===== config.mk =====
export PLATFORM = asap7
export DESIGN_NAME = data_mem_responder_flat
export DESIGN_NICKNAME = d
export VERILOG_FILES = /design/src/rtl/data_mem_responder_if.sv /design/src/rtl/data_mem_responder.sv /design/src/flat_wrapper.sv
export SDC_FILE = /design/constraint.sdc
export NUM_CORES = 2
export LEC_CHECK = 0
export BUFFER_PORTS_ARGS = -buffer_cell BUFx2_ASAP7_75t_R
export CORE_MARGIN = 1.2
export CORE_UTILIZATION = 60
export CORNER = WC
export DETAILED_ROUTE_END_ITERATION = 12
export MAX_ROUTING_LAYER = M5
export PLACE_DENSITY = 0.9
export SLEW_MARGIN = 10
export SYNTH_ARGS = -nofsm -noshare
export SYNTH_HDL_FRONTEND = slang
export SYNTH_SLANG_ARGS = --single-unit

===== constraint.sdc =====
# times in ps, capacitances in fF
create_clock -name clk -period 1070 [get_ports clk]
set_input_delay 214 -clock clk [delete_from_list [all_inputs] [get_ports clk]]
set_output_delay 214 -clock clk [all_outputs]
set_load 2 [all_outputs]

===== src/rtl/data_mem_responder_if.sv =====
// Request/response bus between the processor data port and the memory responder.
interface data_mem_responder_if;
  logic        mem_read;
  logic        mem_write;
  logic [15:0] mem_address;
  logic [15:0] wr_data;
  logic [15:0] rd_data;
  logic        mem_ready;
  logic        mem_err;
  logic        mem_busy;

  // Processor side: issues requests, observes completion.
  modport master (
    output mem_read, mem_write, mem_address, wr_data,
    input  rd_data, mem_ready, mem_err, mem_busy
  );

  // Memory side: services requests.
  modport slave (
    input  mem_read, mem_write, mem_address, wr_data,
    output rd_data, mem_ready, mem_err, mem_busy
  );
endinterface


===== src/rtl/data_mem_responder.sv =====
// Word-wide data memory responder with programmable wait states,
// range/conflict error reporting and hold-until-release handshake.
module data_mem_responder #(
  parameter int ADDR_BITS   = 8,
  parameter int WAIT_CYCLES = 2
) (
  input  logic clk,
  input  logic reset,
  data_mem_responder_if.slave bus
);

  typedef enum logic [1:0] {S_IDLE, S_WAIT, S_ACCESS, S_DONE} state_t;

  localparam logic [3:0] WAIT_INIT = 4'(WAIT_CYCLES);

  state_t      state_q, state_d;
  logic [3:0]  cnt_q, cnt_d;
  logic        op_rd_q, op_wr_q;
  logic [15:0] addr_q, wdata_q;
  logic [15:0] rd_data_q, rd_data_d;
  logic        ready_q, ready_d;
  logic        err_q, err_d;
  logic        busy_q, busy_d;
  logic        mem_we, mem_re;
  logic        req, capture, oor, conflict;
  logic [ADDR_BITS-1:0] mem_idx;

  // Storage is deliberately left out of reset so it can map onto block RAM.
  logic [15:0] mem_q [2**ADDR_BITS];

  assign req      = bus.mem_read | bus.mem_write;
  assign capture  = (state_q == S_IDLE) && req;
  assign conflict = op_rd_q & op_wr_q;
  assign mem_idx  = addr_q[ADDR_BITS-1:0];

  // Any set address bit above the implemented range flags an error.
  if (ADDR_BITS < 16) begin : g_oor
    assign oor = |addr_q[15:ADDR_BITS];
  end else begin : g_no_oor
    assign oor = 1'b0;
  end

  // State and wait counter register.
  always_ff @(posedge clk or negedge reset) begin
    if (!reset) begin
      state_q <= S_IDLE;
      cnt_q   <= 4'd0;
    end else begin
      state_q <= state_d;
      cnt_q   <= cnt_d;
    end
  end

  // Next state: wait out the counter, access once, then hold until release.
  always_comb begin
    state_d = state_q;
    cnt_d   = cnt_q;
    case (state_q)
      S_IDLE: begin
        if (req) begin
          cnt_d   = WAIT_INIT;
          state_d = (WAIT_CYCLES == 0) ? S_ACCESS : S_WAIT;
        end
      end
      S_WAIT: begin
        cnt_d = cnt_q - 4'd1;
        if (cnt_q <= 4'd1) state_d = S_ACCESS;
      end
      S_ACCESS: state_d = S_DONE;
      S_DONE:   if (!req) state_d = S_IDLE;
      default:  state_d = S_IDLE;
    endcase
  end

  // Output decode: next values of the registered outputs and memory strobes.
  always_comb begin
    ready_d   = 1'b0;
    err_d     = 1'b0;
    busy_d    = busy_q;
    rd_data_d = rd_data_q;
    mem_we    = 1'b0;
    mem_re    = 1'b0;
    case (state_q)
      S_IDLE: if (req) busy_d = 1'b1;
      S_ACCESS: begin
        ready_d = 1'b1;
        if (oor) begin
          err_d     = 1'b1;
          rd_data_d = 16'h0000;
        end else if (conflict) begin
          err_d = 1'b1;
        end else if (op_wr_q) begin
          mem_we = 1'b1;
        end else begin
          mem_re = 1'b1;
        end
      end
      S_DONE: if (!req) busy_d = 1'b0;
      default: ;
    endcase
  end

  // Registered outputs and request capture.
  always_ff @(posedge clk or negedge reset) begin
    if (!reset) begin
      rd_data_q <= 16'h0000;
      ready_q   <= 1'b0;
      err_q     <= 1'b0;
      busy_q    <= 1'b0;
      op_rd_q   <= 1'b0;
      op_wr_q   <= 1'b0;
      addr_q    <= 16'h0000;
      wdata_q   <= 16'h0000;
    end else begin
      ready_q <= ready_d;
      err_q   <= err_d;
      busy_q  <= busy_d;
      if (mem_re) rd_data_q <= mem_q[mem_idx];
      else        rd_data_q <= rd_data_d;
      if (capture) begin
        op_rd_q <= bus.mem_read;
        op_wr_q <= bus.mem_write;
        addr_q  <= bus.mem_address;
        wdata_q <= bus.wr_data;
      end
    end
  end

  // Array write port; only the ACCESS edge of a clean write reaches it.
  always_ff @(posedge clk) begin
    if (mem_we) mem_q[mem_idx] <= wdata_q;
  end

  assign bus.rd_data   = rd_data_q;
  assign bus.mem_ready = ready_q;
  assign bus.mem_err   = err_q;
  assign bus.mem_busy  = busy_q;

endmodule


===== src/flat_wrapper.sv =====
// flat-port wrapper written by rule: the top's interface ports become plain ports
module data_mem_responder_flat 
#(
  parameter int ADDR_BITS   = 8,
  parameter int WAIT_CYCLES = 2
)
  (clk, reset, bus_mem_read, bus_mem_write, bus_mem_address, bus_wr_data, bus_rd_data, bus_mem_ready, bus_mem_err, bus_mem_busy);
  data_mem_responder_if bus_i ();
  input  logic clk;
  input  logic reset;
  input wire logic [$bits(bus_i.mem_read)-1:0] bus_mem_read;
  input wire logic [$bits(bus_i.mem_write)-1:0] bus_mem_write;
  input wire logic [$bits(bus_i.mem_address)-1:0] bus_mem_address;
  input wire logic [$bits(bus_i.wr_data)-1:0] bus_wr_data;
  output wire logic [$bits(bus_i.rd_data)-1:0] bus_rd_data;
  output wire logic [$bits(bus_i.mem_ready)-1:0] bus_mem_ready;
  output wire logic [$bits(bus_i.mem_err)-1:0] bus_mem_err;
  output wire logic [$bits(bus_i.mem_busy)-1:0] bus_mem_busy;
  assign bus_i.mem_read = bus_mem_read;
  assign bus_i.mem_write = bus_mem_write;
  assign bus_i.mem_address = bus_mem_address;
  assign bus_i.wr_data = bus_wr_data;
  assign bus_rd_data = bus_i.rd_data;
  assign bus_mem_ready = bus_i.mem_ready;
  assign bus_mem_err = bus_i.mem_err;
  assign bus_mem_busy = bus_i.mem_busy;
  data_mem_responder #(.ADDR_BITS(ADDR_BITS), .WAIT_CYCLES(WAIT_CYCLES)) u_core (.clk(clk), .reset(reset), .bus(bus_i));
endmodule

* After elaboration in Yosys (flattened, before gate mapping)
Memories as Yosys holds them, arrays and structs flattened.
Index checks and enable logic that the tools add are counted.
** Operators by class
- Add/sub/neg operators :: 1
- Order comparisons :: 1
- Equal/unequal tests :: 6
- Muxes and demuxes :: 26
- Bitwise operators :: 2
- Reduce and logical (&&, ||, !) cells :: 11
** Operators with widths (count)
- $mux W16 :: 3
- $mux W1 :: 16
- $pmux W2 S4 :: 1
- $pmux W4 S2 :: 1
- $reduce_bool A2 Y1 :: 4
- $reduce_or A8 Y1 :: 1
- $mux W2 :: 3
- $reduce_and A3 Y1 :: 2
- $eq A2 B2 Y1 const B :: 2
- $le A4 B1 Y1 const B :: 1
- $mux W4 :: 1
- $ne A2 B1 Y1 const B :: 2
- $reduce_and A2 Y1 :: 2
- $sub A4 B1 Y4 const B :: 1
- $eq A2 B1 Y1 const B :: 1
- $logic_not A2 Y1 :: 1
- $ne A2 B2 Y1 const B :: 1
- $pmux W1 S2 :: 1
- $and A1 B1 Y1 :: 1
- $logic_and A1 B1 Y1 :: 1
- $or A1 B1 Y1 :: 1
** Storage, ports and cells
- Register bits :: 59
- Memory bits (writable) :: 4096
- Input bits :: 36
- Output and inout bits :: 19
- Logic and storage cells :: 58
- Memories :: 1
** Memories
- u_core.mem_q :: words 256, width 16, rd ports 1, clocked after memory_dff 0, write ports 1, line data_mem_responder.sv:29 : logic [15:0] mem_q [2**ADDR_BITS];

* Depth between registers and ports, before layout
- Depth in word-level cells :: 6
- Gate-level depth with buffers :: 11
- Gate-level depth less buffers :: 7

* Worst setup path after synthesis
Ideal clock, no wire load.
- Path kind :: flip-flop to flip-flop
- Start :: register u_core.addr_q[0]
- End :: memory u_core.mem_q[17][10]
- Setup time :: 29.9 ps
- Arrival :: 546.5 ps
- Data required time :: 1040.1 ps
- Setup slack :: 493.6 ps
- Stages on the path, launching flop included :: 10
- Path buffers :: 6
- Clock period less this slack :: 576.4 ps
- Cell sequence :: DFFASRHQNx1 > BUFx2 > BUFx3 > BUFx2 > OR3x1 > BUFx2 > OR3x1 > BUFx3 > BUFx2 > AOI21x1
** RTL lines
- from (decl) :: line data_mem_responder.sv:19 : logic [15:0] addr_q, wdata_q;
- from (signal assigned) :: line data_mem_responder.sv:123 : addr_q <= bus.mem_address;
- to (decl) :: line data_mem_responder.sv:29
Straight into the memory's write port.

* Worst setup path after layout
- Start :: register u_core.addr_q[1]
- End :: register u_core.rd_data_q[14] (netlist: u_core.bus.rd_data[14])
** Between the ends
- Word-level cells in the longest chain between the ends :: 2
** RTL lines
- $mem_v2 Z256 W16
- $mux W16 :: line data_mem_responder.sv:118 : if (mem_re) rd_data_q <= mem_q[mem_idx];
- to (signal assigned) :: line data_mem_responder.sv:118
- to (signal assigned) :: line data_mem_responder.sv:119 : else rd_data_q <= rd_data_d;
- to (decl) :: line data_mem_responder.sv:20 : logic [15:0] rd_data_q, rd_data_d;
Every way passes these cells.
A chain may end at the register's enable or synchronous reset.

==> flow_summary.toml <==
[final_layout]
diodes = 0
final_net_count = 20900
final_cell_area_um2 = 2970
syn_to_final_growth_pct = 0.999
drive_gt1_share_pct = 33.3

[power_and_ir_drop]
powerDensity_nw_per_um2 = 3920
vdd_drop_max_mv = 3.01
p_leak_uw = 39.6

[synth]
synth_flop_cell = "DFFHQNx1"
syn_inst = 22100
yosysWarnings = 1
synth_common_cells = "4,096 x DFFHQNx1, 3,585 x AOI21x1, 2,463 x NAND2x1"
syn_area_um2 = 2940
ys_ff_latch = 4155
synth_area_per_cell_um2 = 0.133
ys_top_cells_by_area = "DFFHQNx1 41%, AOI21x1 14%, OA211x2 7.5%"
post-synth-top-count-cell = "DFFHQNx1"
synth_top_cell_area_share_pct = 40.7
async_flop_share_pct = 1.42
yosysSeqAreaShare_pct = 41.4
ys_types = 37
synth_top_cell_by_area = "DFFHQNx1"

[hold_path]
min_path_type = "in -> async"

[clocking]
htreeDepth = 4
cts_setup_buffers = 0
clk_pin_slew_ps = 22
cts_root_buffer = "BUFx16f"
post_cts_resized = 0
cts-buffers-inserted = 219
cts_tree = "done"
cts_buffer_depth = 4
postCtsHoldBufs = 0
clk_latency_ps = 195
cts_sinks = 4155

[die]
coreArea_um2 = 4870
rows = 258
die_x_um = 72.3
start_util_pct = 60.3
io_pins = 55
die_h_um = 72.3
die_area_um2 = 5230

[global_route]
grtUsageTotal_pct = 20.9
grt_pass1_wl_mm = 106
grt_pass1_vias = 175000
grt_max_degree = 126
grt_overflow_total = 0

[sta]
finalClockSkew_ps = 30.8
max_clock_freq_ghz = 1.06
drv_slew = 58
final_period_minus_worst_setup_slack_ps = 941
finalSetupTns_ps = 0
fin_crit_sh_pct = 88.0
slew_headroom_pct = -4.12
worst_pin_slew_ps = 333
hold_viol = 0
setup_viol = 0
rsz0062_at_grt = "no"

[placed_design]
placedInstanceArea_um2 = 2840
portBuffers = 54
routabilityCongestion = 0.691
dp.final_hpwl_mm = 47.1

[setup_path]
crit_required_ps = 1238
crit_path_start_kind = "register"
crit_fanout = 79
worstPathArrival_ps = 1109
crit_type = "reg -> reg"
endpoint_kind = "register"

[route]
drtIter0Drc = 5981
antenna_left = 0
viasPerCell = 9.26
vias = 202000
routed_wl_mm = 73.2
drt_first_pass_iters = 7
wl_per_cell_um = 3.35
drc_errors = 0

[job]
maxCapViolCount = 0

[status]
violations = "slew limit"
run_status = "finished with violations"
-- flip-flops by register name, indices dropped and copies added (netlist names), 2 cells and up --
| name | count |
|---|---|
| u_core.mem_q | 4096 |
| u_core.state_q | 2 |
| u_core.addr_q | 16 |
| u_core.wdata_q | 16 |
| u_core.cnt_q | 4 |
| u_core.bus.rd_data | 16 |
-- layer usage --
| layer | track usage (%) | routed length, um | vias up |
|---|---|---|---|
| M6 | - | 0 | 0 |
| M7 | - | 0 | - |
| M4 | 4.69 | 13700 | 1306 |
| M3 | 33.3 | 35600 | 19100 |
| M5 | 2.10 | 1610 | 0 |
| M2 | 38.2 | 22200 | 110000 |
| M1 | - | - | 71600 |
-- final cells by class --
type	instances	area, um2
tie	59	2.58
timing repair buffer	600	57.9
fill	21200	1900
multi-input combinational	13900	1460
sequential	4155	1220
clock buffer	349	117
clock inverter	54	7.17
tap	776	22.6
inverter	1930	84.5
-- final timing paths --
path	start	end	slack, ps	depth (start not counted)
min in group clk	bus_mem_address[14]	u_core.addr_q[14]	66	2
hold reg to reg	u_core.mem_q[151][1]	u_core.mem_q[151][1]	76	1
setup / recovery	u_core.addr_q[1]	u_core.bus.rd_data[14]	129	11
hold / removal	reset	u_core.addr_q[11]	62	1
max in group asynchronous	reset	u_core.bus.rd_data[6]	817	2
setup reg to reg	u_core.addr_q[1]	u_core.bus.rd_data[14]	129	11
-- per-stage QoR --
stage | std cells | utilization [%] | setup WS [ps] | total power, uW | hold WS [ps]
final | 21800 | 60.9 | 129 | 11600 | 61.7
after floorplan | 22200 | - | 494 | 7600 | 73.8
after detailed placement | 21400 | 58.3 | 194 | 8340 | 76.2
after CTS | 21800 | 60.8 | 181 | 11400 | 26.5
after global routing | 21800 | 60.9 | 153 | 11700 | 48.1
after global placement | 21400 | 58.3 | 201 | 8320 | 75.3
-- cell usage in the layout (no fill, tap or decap), types with 130 or more instances in the layout --
cell type / instances
DFFHQNx1: 4096
AOI21x1: 3585
NAND2x1: 2463
AND2x2: 2356
INVx1: 1928
OA211x2: 1896
AND3x1: 1041
OA21x2: 527
AND2x4: 475
OA33x2: 384
BUFx2: 326
AO21x1: 294
BUFx24: 224
OR2x2: 164
OAI21x1: 153
OR3x1: 140
BUFx5: 130
-- cells by family after synthesis --
kind of cell / after synthesis / synth area share [%]
and+or+nand+nor: 7006 / 22.1
xor gates and xnor gates: 1 / 0.00546
AOI/OAI and AO/OA: 6910 / 27.5
buffers and inverters: 4070 / 8.95
DFF: 4155 / 41.4
other: 1 / 0.00149
-- power by group --
part | leakage [uW] | internal [uW] | total (uW) | switching [uW]
logic | 23.5 | 1640 | 4660 | 3000
registers | 13.4 | 3640 | 3710 | 56.1
clock network | 2.68 | 1940 | 3240 | 1300
total | 39.6 | 7220 | 11600 | 4350
-- critical path: stages, from the launching register on --
cell and delay, ps:
DFFASRHQNx1 177, BUFx6f 92, BUFx5 103, BUFx16f 44
BUFx16f 57, NAND2x1 19, OA211x2 54, OA33x2 62
AO21x1 48, AND2x2 41, AND5x1 49, OR3x1 51
(Power assumes the default switching activity.)
